==> src/rtl/serial_scratchpad_pkg.sv <==
// Shared types and default geometry for the bit-serial scratchpad.
package serial_scratchpad_pkg;

    localparam int DEF_WIDTH = 8;
    localparam int DEF_DEPTH = 64;

    typedef enum logic [2:0] {
        IDLE,
        WR_SHIFT,
        RD_FETCH,
        RD_SHIFT,
        DONE
    } state_e;

endpackage

==> src/rtl/serial_scratchpad_if.sv <==
// Command, serial-in, serial-out, status and debug signals of the scratchpad.
// The master drives commands and serial input; the slave is the scratchpad itself.
interface serial_scratchpad_if
    import serial_scratchpad_pkg::*;
#(
    parameter int WIDTH = DEF_WIDTH,
    parameter int DEPTH = DEF_DEPTH
);
    localparam int AW = $clog2(DEPTH);

    logic          cmd_valid;
    logic          cmd_ready;
    logic          cmd_write;
    logic [AW-1:0] cmd_addr;
    logic [AW:0]   cmd_len;
    logic          sin_valid;
    logic          sin_bit;
    logic          sin_ready;
    logic          sout_valid;
    logic          sout_bit;
    logic          sout_ready;
    logic          busy;
    logic          done;
    logic [AW-1:0] dbg_addr;
    logic [WIDTH-1:0] dbg_data;

    modport master (
        output cmd_valid, cmd_write, cmd_addr, cmd_len, sin_valid, sin_bit,
               sout_ready, dbg_addr,
        input  cmd_ready, sin_ready, sout_valid, sout_bit, busy, done, dbg_data
    );

    modport slave (
        input  cmd_valid, cmd_write, cmd_addr, cmd_len, sin_valid, sin_bit,
               sout_ready, dbg_addr,
        output cmd_ready, sin_ready, sout_valid, sout_bit, busy, done, dbg_data
    );

endinterface

==> src/rtl/scratch_ram_1w2r.sv <==
// DEPTH x WIDTH RAM: core write/read port plus registered debug read port, 1-cycle latency.
// Both read ports return pre-write data on a same-address write; no backpressure.
module scratch_ram_1w2r #(
    parameter int WIDTH = 8,
    parameter int DEPTH = 64,
    parameter int AW    = $clog2(DEPTH)
) (
    input  logic             clk,
    input  logic             rst,
    input  logic             we,
    input  logic [AW-1:0]    addr,
    input  logic [WIDTH-1:0] wdata,
    output logic [WIDTH-1:0] rdata,
    input  logic [AW-1:0]    dbg_addr,
    output logic [WIDTH-1:0] dbg_data
);

    logic [WIDTH-1:0] mem [DEPTH];

    always_ff @(posedge clk) begin
        if (we) begin
            mem[addr] <= wdata;
        end
        rdata <= mem[addr];
    end

    always_ff @(posedge clk or posedge rst) begin
        if (rst) begin
            dbg_data <= '0;
        end else begin
            dbg_data <= mem[dbg_addr];
        end
    end

endmodule

==> src/rtl/serial_scratchpad.sv <==
// Bit-serial burst writer/reader over an on-chip RAM; read words start 2 cycles after command.
// Serial input stalls on sin_valid, serial output holds each bit until sout_ready.
module serial_scratchpad
    import serial_scratchpad_pkg::*;
#(
    parameter int WIDTH = DEF_WIDTH,
    parameter int DEPTH = DEF_DEPTH
) (
    input  logic               clk,
    input  logic               rst,
    serial_scratchpad_if.slave bus
);

    localparam int AW = $clog2(DEPTH);
    localparam int BW = $clog2(WIDTH);
    localparam logic [BW-1:0] LAST_BIT = BW'(WIDTH - 1);
    localparam logic [AW:0]   REM_ONE  = (AW + 1)'(1);

    state_e           state, state_d;
    logic [AW-1:0]    addr, addr_d, core_addr;
    logic [AW:0]      rem;
    logic [BW-1:0]    bitcnt;
    logic [WIDTH-1:0] shreg, rd_data, wr_word;
    logic             cmd_fire, wr_fire, rd_fire, last_bit, word_end, wr_en;

    assign cmd_fire = (state == IDLE) && bus.cmd_valid;
    assign wr_fire  = (state == WR_SHIFT) && bus.sin_valid;
    assign rd_fire  = (state == RD_SHIFT) && bus.sout_ready;
    assign last_bit = (bitcnt == LAST_BIT);
    assign word_end = (wr_fire || rd_fire) && last_bit;
    assign wr_en    = wr_fire && last_bit;
    assign wr_word  = {shreg[WIDTH-2:0], bus.sin_bit};

    always_ff @(posedge clk or posedge rst) begin
        if (rst) begin
            state <= IDLE;
        end else begin
            state <= state_d;
        end
    end

    always_comb begin
        state_d = state;
        case (state)
            IDLE: begin
                if (bus.cmd_valid) begin
                    if (bus.cmd_len == '0)  state_d = DONE;
                    else if (bus.cmd_write) state_d = WR_SHIFT;
                    else                    state_d = RD_FETCH;
                end
            end
            WR_SHIFT: if (word_end && rem == REM_ONE) state_d = DONE;
            RD_FETCH: state_d = RD_SHIFT;
            RD_SHIFT: if (word_end) state_d = (rem == REM_ONE) ? DONE : RD_FETCH;
            DONE:     state_d = IDLE;
            default:  state_d = IDLE;
        endcase
    end

    always_comb begin
        addr_d = addr;
        if (cmd_fire)      addr_d = bus.cmd_addr;
        else if (word_end) addr_d = addr + AW'(1);
    end

    // Reads look up the address the next cycle will hold, so the word is
    // already in rd_data during RD_FETCH and lands in shreg on leaving it.
    assign core_addr = wr_en ? addr : addr_d;

    always_ff @(posedge clk or posedge rst) begin
        if (rst) begin
            addr   <= '0;
            rem    <= '0;
            bitcnt <= '0;
            shreg  <= '0;
        end else begin
            addr <= addr_d;
            if (cmd_fire) begin
                rem    <= bus.cmd_len;
                bitcnt <= '0;
            end
            if (state == RD_FETCH) begin
                shreg  <= rd_data;
                bitcnt <= '0;
            end
            if (wr_fire || rd_fire) begin
                shreg  <= wr_fire ? wr_word : {shreg[WIDTH-2:0], 1'b0};
                bitcnt <= last_bit ? '0 : bitcnt + BW'(1);
                if (last_bit) rem <= rem - REM_ONE;
            end
        end
    end

    scratch_ram_1w2r #(.WIDTH(WIDTH), .DEPTH(DEPTH), .AW(AW)) u_ram (
        .clk      (clk),
        .rst      (rst),
        .we       (wr_en),
        .addr     (core_addr),
        .wdata    (wr_word),
        .rdata    (rd_data),
        .dbg_addr (bus.dbg_addr),
        .dbg_data (bus.dbg_data)
    );

    assign bus.cmd_ready  = (state == IDLE);
    assign bus.sin_ready  = (state == WR_SHIFT);
    assign bus.sout_valid = (state == RD_SHIFT);
    assign bus.sout_bit   = (state == RD_SHIFT) && shreg[WIDTH-1];
    assign bus.busy       = (state != IDLE);
    assign bus.done       = (state == DONE);

endmodule

==> src/flat_wrapper.sv <==
// flat-port wrapper written by rule: the top's interface ports become plain ports
module serial_scratchpad_flat import serial_scratchpad_pkg::*;
#(
    parameter int WIDTH = DEF_WIDTH,
    parameter int DEPTH = DEF_DEPTH
)
  (clk, rst, bus_cmd_valid, bus_cmd_write, bus_cmd_addr, bus_cmd_len, bus_sin_valid, bus_sin_bit, bus_sout_ready, bus_dbg_addr, bus_cmd_ready, bus_sin_ready, bus_sout_valid, bus_sout_bit, bus_busy, bus_done, bus_dbg_data);
  serial_scratchpad_if #(.WIDTH(WIDTH), .DEPTH(DEPTH)) bus_i ();
  input  logic clk;
  input  logic rst;
  input wire logic [$bits(bus_i.cmd_valid)-1:0] bus_cmd_valid;
  input wire logic [$bits(bus_i.cmd_write)-1:0] bus_cmd_write;
  input wire logic [$bits(bus_i.cmd_addr)-1:0] bus_cmd_addr;
  input wire logic [$bits(bus_i.cmd_len)-1:0] bus_cmd_len;
  input wire logic [$bits(bus_i.sin_valid)-1:0] bus_sin_valid;
  input wire logic [$bits(bus_i.sin_bit)-1:0] bus_sin_bit;
  input wire logic [$bits(bus_i.sout_ready)-1:0] bus_sout_ready;
  input wire logic [$bits(bus_i.dbg_addr)-1:0] bus_dbg_addr;
  output wire logic [$bits(bus_i.cmd_ready)-1:0] bus_cmd_ready;
  output wire logic [$bits(bus_i.sin_ready)-1:0] bus_sin_ready;
  output wire logic [$bits(bus_i.sout_valid)-1:0] bus_sout_valid;
  output wire logic [$bits(bus_i.sout_bit)-1:0] bus_sout_bit;
  output wire logic [$bits(bus_i.busy)-1:0] bus_busy;
  output wire logic [$bits(bus_i.done)-1:0] bus_done;
  output wire logic [$bits(bus_i.dbg_data)-1:0] bus_dbg_data;
  assign bus_i.cmd_valid = bus_cmd_valid;
  assign bus_i.cmd_write = bus_cmd_write;
  assign bus_i.cmd_addr = bus_cmd_addr;
  assign bus_i.cmd_len = bus_cmd_len;
  assign bus_i.sin_valid = bus_sin_valid;
  assign bus_i.sin_bit = bus_sin_bit;
  assign bus_i.sout_ready = bus_sout_ready;
  assign bus_i.dbg_addr = bus_dbg_addr;
  assign bus_cmd_ready = bus_i.cmd_ready;
  assign bus_sin_ready = bus_i.sin_ready;
  assign bus_sout_valid = bus_i.sout_valid;
  assign bus_sout_bit = bus_i.sout_bit;
  assign bus_busy = bus_i.busy;
  assign bus_done = bus_i.done;
  assign bus_dbg_data = bus_i.dbg_data;
  serial_scratchpad #(.WIDTH(WIDTH), .DEPTH(DEPTH)) u_core (.clk(clk), .rst(rst), .bus(bus_i));
endmodule
==> config.mk <==
export PLATFORM = asap7
export DESIGN_NAME = serial_scratchpad_flat
export DESIGN_NICKNAME = d
export VERILOG_FILES = /design/src/rtl/serial_scratchpad_pkg.sv /design/src/rtl/serial_scratchpad_if.sv /design/src/rtl/scratch_ram_1w2r.sv /design/src/rtl/serial_scratchpad.sv /design/src/flat_wrapper.sv
export SDC_FILE = /design/constraint.sdc
export NUM_CORES = 1
export LEC_CHECK = 0
export ABC_AREA = 1
export BUFFER_PORTS_ARGS = -buffer_cell BUFx3_ASAP7_75t_R
export CAP_MARGIN = 20
export CORE_MARGIN = 0.75
export CORE_UTILIZATION = 40
export CORNER = BC
export DETAILED_ROUTE_END_ITERATION = 8
export GPL_ROUTABILITY_DRIVEN = 0
export GPL_TIMING_DRIVEN = 0
export REMOVE_ABC_BUFFERS = 1
export SYNTH_ARGS = -nofsm -noshare
export SYNTH_HDL_FRONTEND = slang
export SYNTH_HIERARCHICAL = 1
export SYNTH_MINIMUM_KEEP_SIZE = 0
export SYNTH_SLANG_ARGS = --single-unit
==> constraint.sdc <==
# times in ps, capacitances in fF
create_clock -name clk -period 350 [get_ports clk]
set_clock_uncertainty 10 [all_clocks]
set_input_delay 35 -clock clk [delete_from_list [all_inputs] [get_ports clk]]
set_output_delay 35 -clock clk [all_outputs]
set_load 5 [all_outputs]
==> results.md, run 1 <==
* Status: finished with violations
* Violated checks: max-slew violations, negative setup slack
* Worst VDD drop at 11100 µV
* Area growth from synthesis to layout at 15.6%
* Num CTS Buffers at 31
* DP Worst Slack at -295 ps
* DP Wirelength at 8.56 mm
* Count of port buffers added during placement at 39
* Clock share of power at 0.138
* Number of cell rows at 134
* Ratio of cells with drive above 1 in the final layout at 0.217
* Length of routed M4 wiring at 1.71 mm
* Number of maximum-capacitance constraint violations at 0
* TritonRoute pass-1 iters at 4
* Combinational share of power at 0.622
* DR WL/cell at 3.26 µm
* CTS Buffer Depth at 3
* Clock tree from TritonCTS: built
* Starting Density at 0.401
* Flip-flop cell with the highest count after synthesis: DFFHQNx1
* Final worst-path cycle share at 1.13
* Actual slew at the worst max-slew pin at 435 ps
* Via count at 40302
* Ranking of synthesized cells by area: DFFHQNx1 (29%), NOR2x1 (19%), OAI21x1 (13%)
* Clock slew at the register clock pins of the worst setup and hold paths at 16 ps
* FF+latch count, synth at 555
* Number of distinct library cells after synthesis at 39
* Critical Path RT at 404 ps
* Total power divided by cell area at 23800 nW/µm²
* Largest fanout of any net on the critical path at 76
* Switching power share of the total at 0.443
* Number of top-level pins at 40
* Via count of the first global-routing pass at 33150
* Worst setup margin at -46.4 ps
* Yosys warning total at 34
* Leakage dissipation at 0.400 µW
* Total wire length at 16.2 mm
* Antenna cell count at 0
* Worst slew margin relative to its limit at -0.359
* Post-synthesis area per instance at 0.121 µm²
* Overall Global Routing Usage at 0.122
* Hold Violations, Final at 0
* Share of synthesized registers carrying an async set or reset at 0.0631
* Total congestion overflow after global routing at 0
* Wire length of the first global-routing pass at 21.3 mm
* Pint at 8060 µW
* Sinks on the clock net at 555
* Proportion of synthesized chip area in sequential cells at 0.313
* Layout Nets at 4628
* Gate count after technology mapping at 4350
* Worst min-delay path category: input port to flip-flop
* Area share of the largest cell type after synthesis at 0.288
* Total standard cell area after synthesis at 527 µm²
* Final standard cell area without fillers at 609 µm²
* Clock insertion delay at the later pin of the skew report at 85 ps
* Total die area at 1430 µm²
* Post-route DRC violation count at 0
* Vias per Instance at 8.12
* Final Slew Violations at 107
* Wire length on M2 at 6.19 mm
* Area after detailed placement at 528 µm²
* Nature of the critical path startpoint: input port
* Post-synthesis cell type with the largest combined area: DFFHQNx1
* Routed wl M3 at 8.00 mm
* Total net switching power at 6430 µW
* Largest net degree at the start of global routing at 87
* Clock root buffer: BUFx8
* Htree depth at 1
* Crit path capture type: flip-flop
* Min Tclk post-route at 396 ps
* Fmax at 2520 MHz
* Initial detailed-routing violation count at 630
* Area of the placeable core at 1310 µm²
* Post-route ant nets at 0
* DIE WIDTH at 37.8 µm
* WP data arrival at 450 ps
* Relative contribution of sequential cells to total power at 0.240
* Type of the worst setup path: input port to flip-flop
* RSZ-0062 raised after global routing: true
* Die Height at 37.8 µm
* Final setup violation count at 528
==> worst max-delay path, cell delays in order <==
cell and delay (ps):
BUFx12 21, BUFx16f 27, BUFx24 41, BUFx16f 21, BUFx8 72, NOR2x1 11
AOI211x1 11, NOR2x1 15, OAI21x1 10, AOI21x1 14, OAI21x1 14, NAND2x1 13
==> repair_timing <==
action	4_1_cts	5_1_grt
hold buffers	79	0
setup buffers	156	133
endpoints found under the hold margin	70	0
gates resized for setup	234	182
gates cloned	39	47
setup endpoints to repair	520	528
pin swaps	96	129
==> power groups by stage <==
stage	Clock (µW)	Sequential [µW]	Combinational, µW
floorplan	0	3440	5820
global placement	0	3470	6230
detailed placement	0	3550	6950
CTS	2000	3470	7900
global route	2070	3490	9230
finish	2000	3470	9010
==> cell usage after synthesis, types with 15 or more instances <==
cell type    instances
INVx1              242
NOR2x1            1158
BUFx4               15
NAND2x2             34
BUFx6f              54
OA21x2             187
DFFASRHQNx1         35
AND3x1              58
BUFx2              166
BUFx3              126
AOI211x1           116
NAND2x1            349
DFFHQNx1           520
AOI21x1            190
OAI21x1            574
AO21x1             441
==> cell families (layout without fill, tap and decap cells) <==
kind of cell           count (synthesis)  after routing  synth area share
AO/OA/AOI/OAI                       1525           1525             0.321
XOR/XNOR                               5              5           0.00152
buffers and inverters                637            839            0.0883
flip-flops                           555            555             0.313
other                                  2             35          0.000166
AND/OR/NAND/NOR                     1626           1667             0.276
==> area by class of cell <==
type / count / area [µm²]
clock inverter: 4 / 0.554
sequential: 555 / 165
tap: 336 / 9.80
inverter: 253 / 12.7
tie: 35 / 1.53
timing repair buffer: 524 / 73.3
clock buffer: 53 / 13.4
timing repair inverter: 5 / 0.656
multi-input combinational: 3197 / 332
fill: 6397 / 704
==> cells in the final DEF, fill, tap and decap left out, types with 5 or more instances in the layout <==
master	instances
NOR2x1	1104
OAI21x1	574
DFFHQNx1	520
AO21x1	441
NAND2x1	334
INVx1	236
BUFx3	200
AOI21x1	190
OA21x2	187
BUFx6f	118
AOI211x1	116
BUFx2	89
AND3x4	67
BUFx16f	63
NAND2x2	63
NOR2x2	55
BUFx12f	45
DFFASRHQNx1	35
TIEHIx1	35
BUFx12	18
AND3x1	15
BUFx4f	12
BUFx8	11
BUFx10	11
BUFx24	8
INVx2	7
AO22x1	7
AND2x2	7
INVx4	5
AOI22x1	5
==> path summary, 6_finish.rpt <==
kind	start	endpoint	slack, ps	depth (start not counted)
min reg2reg	u_core/rem[2]	u_core/rem[2]	33	1
max reg2reg	u_core/state[2]	u_core/u_ram/mem[11][7]	-43	18
min in group asynchronous	rst	u_core/u_ram/dbg_data[2]	18	7
max in group asynchronous	rst	u_core/rem[6]	261	5
max	bus_dbg_addr[0]	u_core/u_ram/dbg_data[6]	-46	12
min	bus_sin_bit	u_core/u_ram/mem[60][0]	9	3
==> state kept, by name, indices dropped and copies added (netlist names) <==
register               count
u_core/bitcnt              3
u_core/shreg               8
u_core/state               3
u_core/addr                6
u_core/u_ram/rdata         8
u_core/u_ram/dbg_data      8
u_core/u_ram/mem         512
u_core/rem                 7
==> routing by layer <==
layer | global-route usage | up-vias | part of all wire
M5 | 0.0118 | 0 | 0.016
M1 | - | 14710 | -
M3 | 0.256 | 2552 | 0.50
M7 | 0 | - | 0
M2 | 0.297 | 22902 | 0.38
M4 | 0.0252 | 138 | 0.11
M6 | 0 | 0 | 0
==> stage by stage <==
stage | power [µW] | setup TNS [ps] | hold slack (ps) | utilization | std cells
6_report | 14500 | -15838 | 9.21 | 0.464 | 4962
5_1_grt | 14800 | -19203 | 5.28 | 0.464 | 4962
4_1_cts | 13400 | -13786 | 1.98 | 0.442 | 4784
3_5_place_dp | 10500 | -122454 | 32.5 | 0.402 | 4457
3_3_place_gp | 9700 | -976749 | 32.3 | 0.386 | 4374
2_1_floorplan | 9260 | -662273 | 22.3 | - | 3999
Note: power is estimated with default switching activity, not from simulation.
==> inputs of run 2 (changes only) <==
--- a/config.mk
+++ b/config.mk
@@ -15,6 +15,7 @@
 export GPL_ROUTABILITY_DRIVEN = 0
 export GPL_TIMING_DRIVEN = 0
 export REMOVE_ABC_BUFFERS = 1
+export SETUP_SLACK_MARGIN = 2.0
 export SYNTH_ARGS = -nofsm -noshare
 export SYNTH_HDL_FRONTEND = slang
 export SYNTH_HIERARCHICAL = 1
==> results.md, run 2 (synthesis gave the netlist of run 1 again) <==
* Total net switching power at 6260 µW (was 6430 µW)
* Buffers & Inverters on Critical Path at 6 (was 5)
* Combined flip-flop and latch cell area at 165 µm² (unchanged)
* Relative contribution of sequential cells to total power at 0.250 (was 0.240)
* Most common cell after layout, fill and taps aside: NOR2x1 (unchanged)
* Total die area at 1430 µm² (unchanged)
* CTS Buffer Depth at 3 (unchanged)
* Final non-filler cell total at 4873 (was 4962)
* Clock tree from TritonCTS: built (unchanged)
* DR WL/cell at 3.25 µm (was 3.26 µm)
* Fmax at 2450 MHz (was 2520 MHz)
* # fillers at 6440 (was 6397)
* Worst setup margin at -58.5 ps (was -46.4 ps)
* Clock root buffer: BUFx8 (unchanged)
* DP Wirelength at 8.56 mm (unchanged)
* Leakage dissipation at 0.393 µW (was 0.400 µW)
* Number of placed cells counting well taps at 4457 (unchanged)
* Vias per Instance at 8.18 (was 8.12)
* Actual slew at the worst max-slew pin at 322 ps (was 435 ps)
* Starting Density at 0.401 (unchanged)
* Area of the placeable core at 1310 µm² (unchanged)
* Num CTS Buffers at 31 (unchanged)
* Critical Path, Cell by Cell: BUFx3 > AND4x2 > OAI21x1 > OA21x2 > AOI21x1 > AOI21x1 > BUFx10 > BUFx12f > BUFx16f > BUFx12f > BUFx12f > NOR2x2 > AO21x1 > NAND2x1 > AOI21x1 > OAI21x1 > NAND2x1 > NOR2x1 > NAND2x1 (was BUFx12 > BUFx16f > BUFx24 > BUFx16f > BUFx8 > NOR2x1 > AOI211x1 > NOR2x1 > OAI21x1 > AOI21x1 > OAI21x1 > NAND2x1)
* DIE WIDTH at 37.8 µm (unchanged)
* Overall Global Routing Usage at 0.124 (was 0.122)
* Total wire length at 15.8 mm (was 16.2 mm)
* Pint at 7660 µW (was 8060 µW)
* Startpoint of the most critical register-to-register path: u_core/state[2] (unchanged)
* Via count at 39877 (was 40302)
* Combined area of the multi-input logic cells at 334 µm² (was 332 µm²)
* Layout Utilization at 0.457 (was 0.464)
* Number of top-level pins at 40 (unchanged)
* Ratio of cells with drive above 1 in the final layout at 0.211 (was 0.217)
* Worst min-delay path category: input port to flip-flop (unchanged)
* Wire length on M2 at 6.18 mm (was 6.19 mm)
* Number of maximum-capacitance constraint violations at 0 (unchanged)
* Via count of the first global-routing pass at 33346 (was 33150)
* Critical-path top delay cell: DFFASRHQNx1 (was BUFx8)
* Clock insertion delay at the later pin of the skew report at 85 ps (about the same)
* Count of port buffers added during placement at 39 (unchanged)
* Area after detailed placement at 528 µm² (unchanged)
* Worst VDD drop at 10500 µV (was 11100 µV)
* Largest net degree at the start of global routing at 87 (unchanged)
* Post-route DRC violation count at 0 (unchanged)
* TritonRoute pass-1 iters at 4 (unchanged)
* Layout Nets at 4539 (was 4628)
* Initial detailed-routing violation count at 594 (was 630)
* Final setup violation count at 528 (unchanged)
* Violated checks: max-slew violations, negative setup slack (unchanged)
* Clock share of power at 0.144 (was 0.138)
* Crit path capture type: flip-flop (unchanged)
* Largest fanout of any net on the critical path at 26 (was 76)
* Wire length of the first global-routing pass at 21.6 mm (was 21.3 mm)
* Length of routed M4 wiring at 1.66 mm (was 1.71 mm)
* Final worst-path cycle share at 1.17 (was 1.13)
* Switching power share of the total at 0.450 (was 0.443)
* Routed wl M3 at 7.77 mm (was 8.00 mm)
* Final Slew Violations at 5 (was 107)
* Commonest cells after routing, fill and taps aside: NOR2x1 (1096), OAI21x1 (574), DFFHQNx1 (520) (was NOR2x1 (1104), OAI21x1 (574), DFFHQNx1 (520))
* Delay contributed by the slowest stage of the critical path at 50 ps (was 72 ps)
* Antenna cell count at 0 (unchanged)
* Tightest hold margin at 8.26 ps (was 9.21 ps)
* Total congestion overflow after global routing at 0 (unchanged)
* Combinational share of power at 0.606 (was 0.622)
* Crit. Startpoint: u_core/state[2] (was bus_dbg_addr[0])
* Type of the worst setup path: flip-flop to flip-flop (was input port to flip-flop)
* Die Height at 37.8 µm (unchanged)
* RSZ-0062 raised after global routing: true (unchanged)
* Clock slew at the register clock pins of the worst setup and hold paths at 15 ps (was 16 ps)
* Kind of cell adding the most delay to the critical path: buffers and inverters (unchanged)
* Sinks on the clock net at 555 (unchanged)
* Total power divided by cell area at 23200 nW/µm² (was 23800 nW/µm²)
* Final standard cell area without fillers at 600 µm² (was 609 µm²)
* Worst slew margin relative to its limit at -0.00703 (was -0.359)
* Htree depth at 1 (unchanged)
* Min Tclk post-route at 409 ps (was 396 ps)
* Startpoint of the most critical hold path: bus_cmd_addr[5] (was bus_sin_bit)
* Status: finished with violations (unchanged)
* Post-route ant nets at 0 (unchanged)
* Hold Violations, Final at 0 (unchanged)
* Flip-flop count of the largest register, all copies and words added at 512 (unchanged)
* Area growth from synthesis to layout at 13.9% (was 15.6%)
* Critical Path RT at 410 ps (was 404 ps)
* WP data arrival at 469 ps (was 450 ps)
* Number of cell rows at 134 (unchanged)
* Nature of the critical path startpoint: flip-flop (was input port)
* Top reg by flops: u_core/u_ram/mem (unchanged)
[run 2: cell count changes in the layout (fill, tap and decap cells not counted), sizes merged]
cell   delta
NAND2     +2
AND3      -2
BUF      -89
[run 2: repair_timing]
item / CTS / global route
endpoints found under the setup margin: 520 / 528
pin swaps: 99 / 76
gates cloned: 46 / 26
setup buffers: 169 / 41
hold buffers: 78 / 0
gates resized for setup: 250 / 133
endpoints found under the hold margin: 70 / 0
[run 2: path summary, 6_finish.rpt]
path / end / slack, ps / cells after the start
min in group asynchronous: u_core/u_ram/dbg_data[2] / 19 / 7
max: u_core/u_ram/rdata[4] / -59 / 19
min reg2reg: u_core/rem[2] / 33 / 1
max reg2reg: u_core/u_ram/rdata[4] / -59 / 19
max in group asynchronous: u_core/rem[5] / 261 / 5
min: u_core/addr[5] / 8 / 7
[run 2: power by group through the flow]
stage                     clock, µW  combinational [µW]  sequential (µW)
after floorplan                   0                5820             3440
after global placement            0                6230             3470
after detailed placement          0                6950             3550
after CTS                      2000                8080             3470
after global routing           2070                8660             3500
final                          2010                8440             3480
[run 2: area by class of cell]
type                       instances  share of cell area
multi-input combinational       3197               0.556
sequential                       555               0.275
timing repair buffer             435               0.105
clock buffer                      53              0.0223
inverter                         253              0.0212
tap                              336              0.0163
tie                               35             0.00255
timing repair inverter             5            0.000948
clock inverter                     4            0.000923
[run 2: per-stage QoR]
step	total power, µW	setup TNS [ps]	setup slack (ps)
floorplan	9260	-662273	-1636
global placement	9700	-976749	-2383
detailed placement	10500	-122454	-295
CTS	13500	-13485	-41.0
global route	14200	-24213	-60.0
finish	13900	-20614	-58.5
[run 2: layer usage]
metal,track usage,share of wire,vias up
M7,0,0,-
M6,0,0.00019,0
M5,0.0105,0.015,7
M4,0.0277,0.10,158
M3,0.259,0.49,2476
M2,0.302,0.39,22707
M1,-,-,14529
[run 2: worst min-delay path: cells and delay by family]
kind            cells  cell delay, ps
compound gates      1               9
simple gates        1              13
buf+inv             5              53
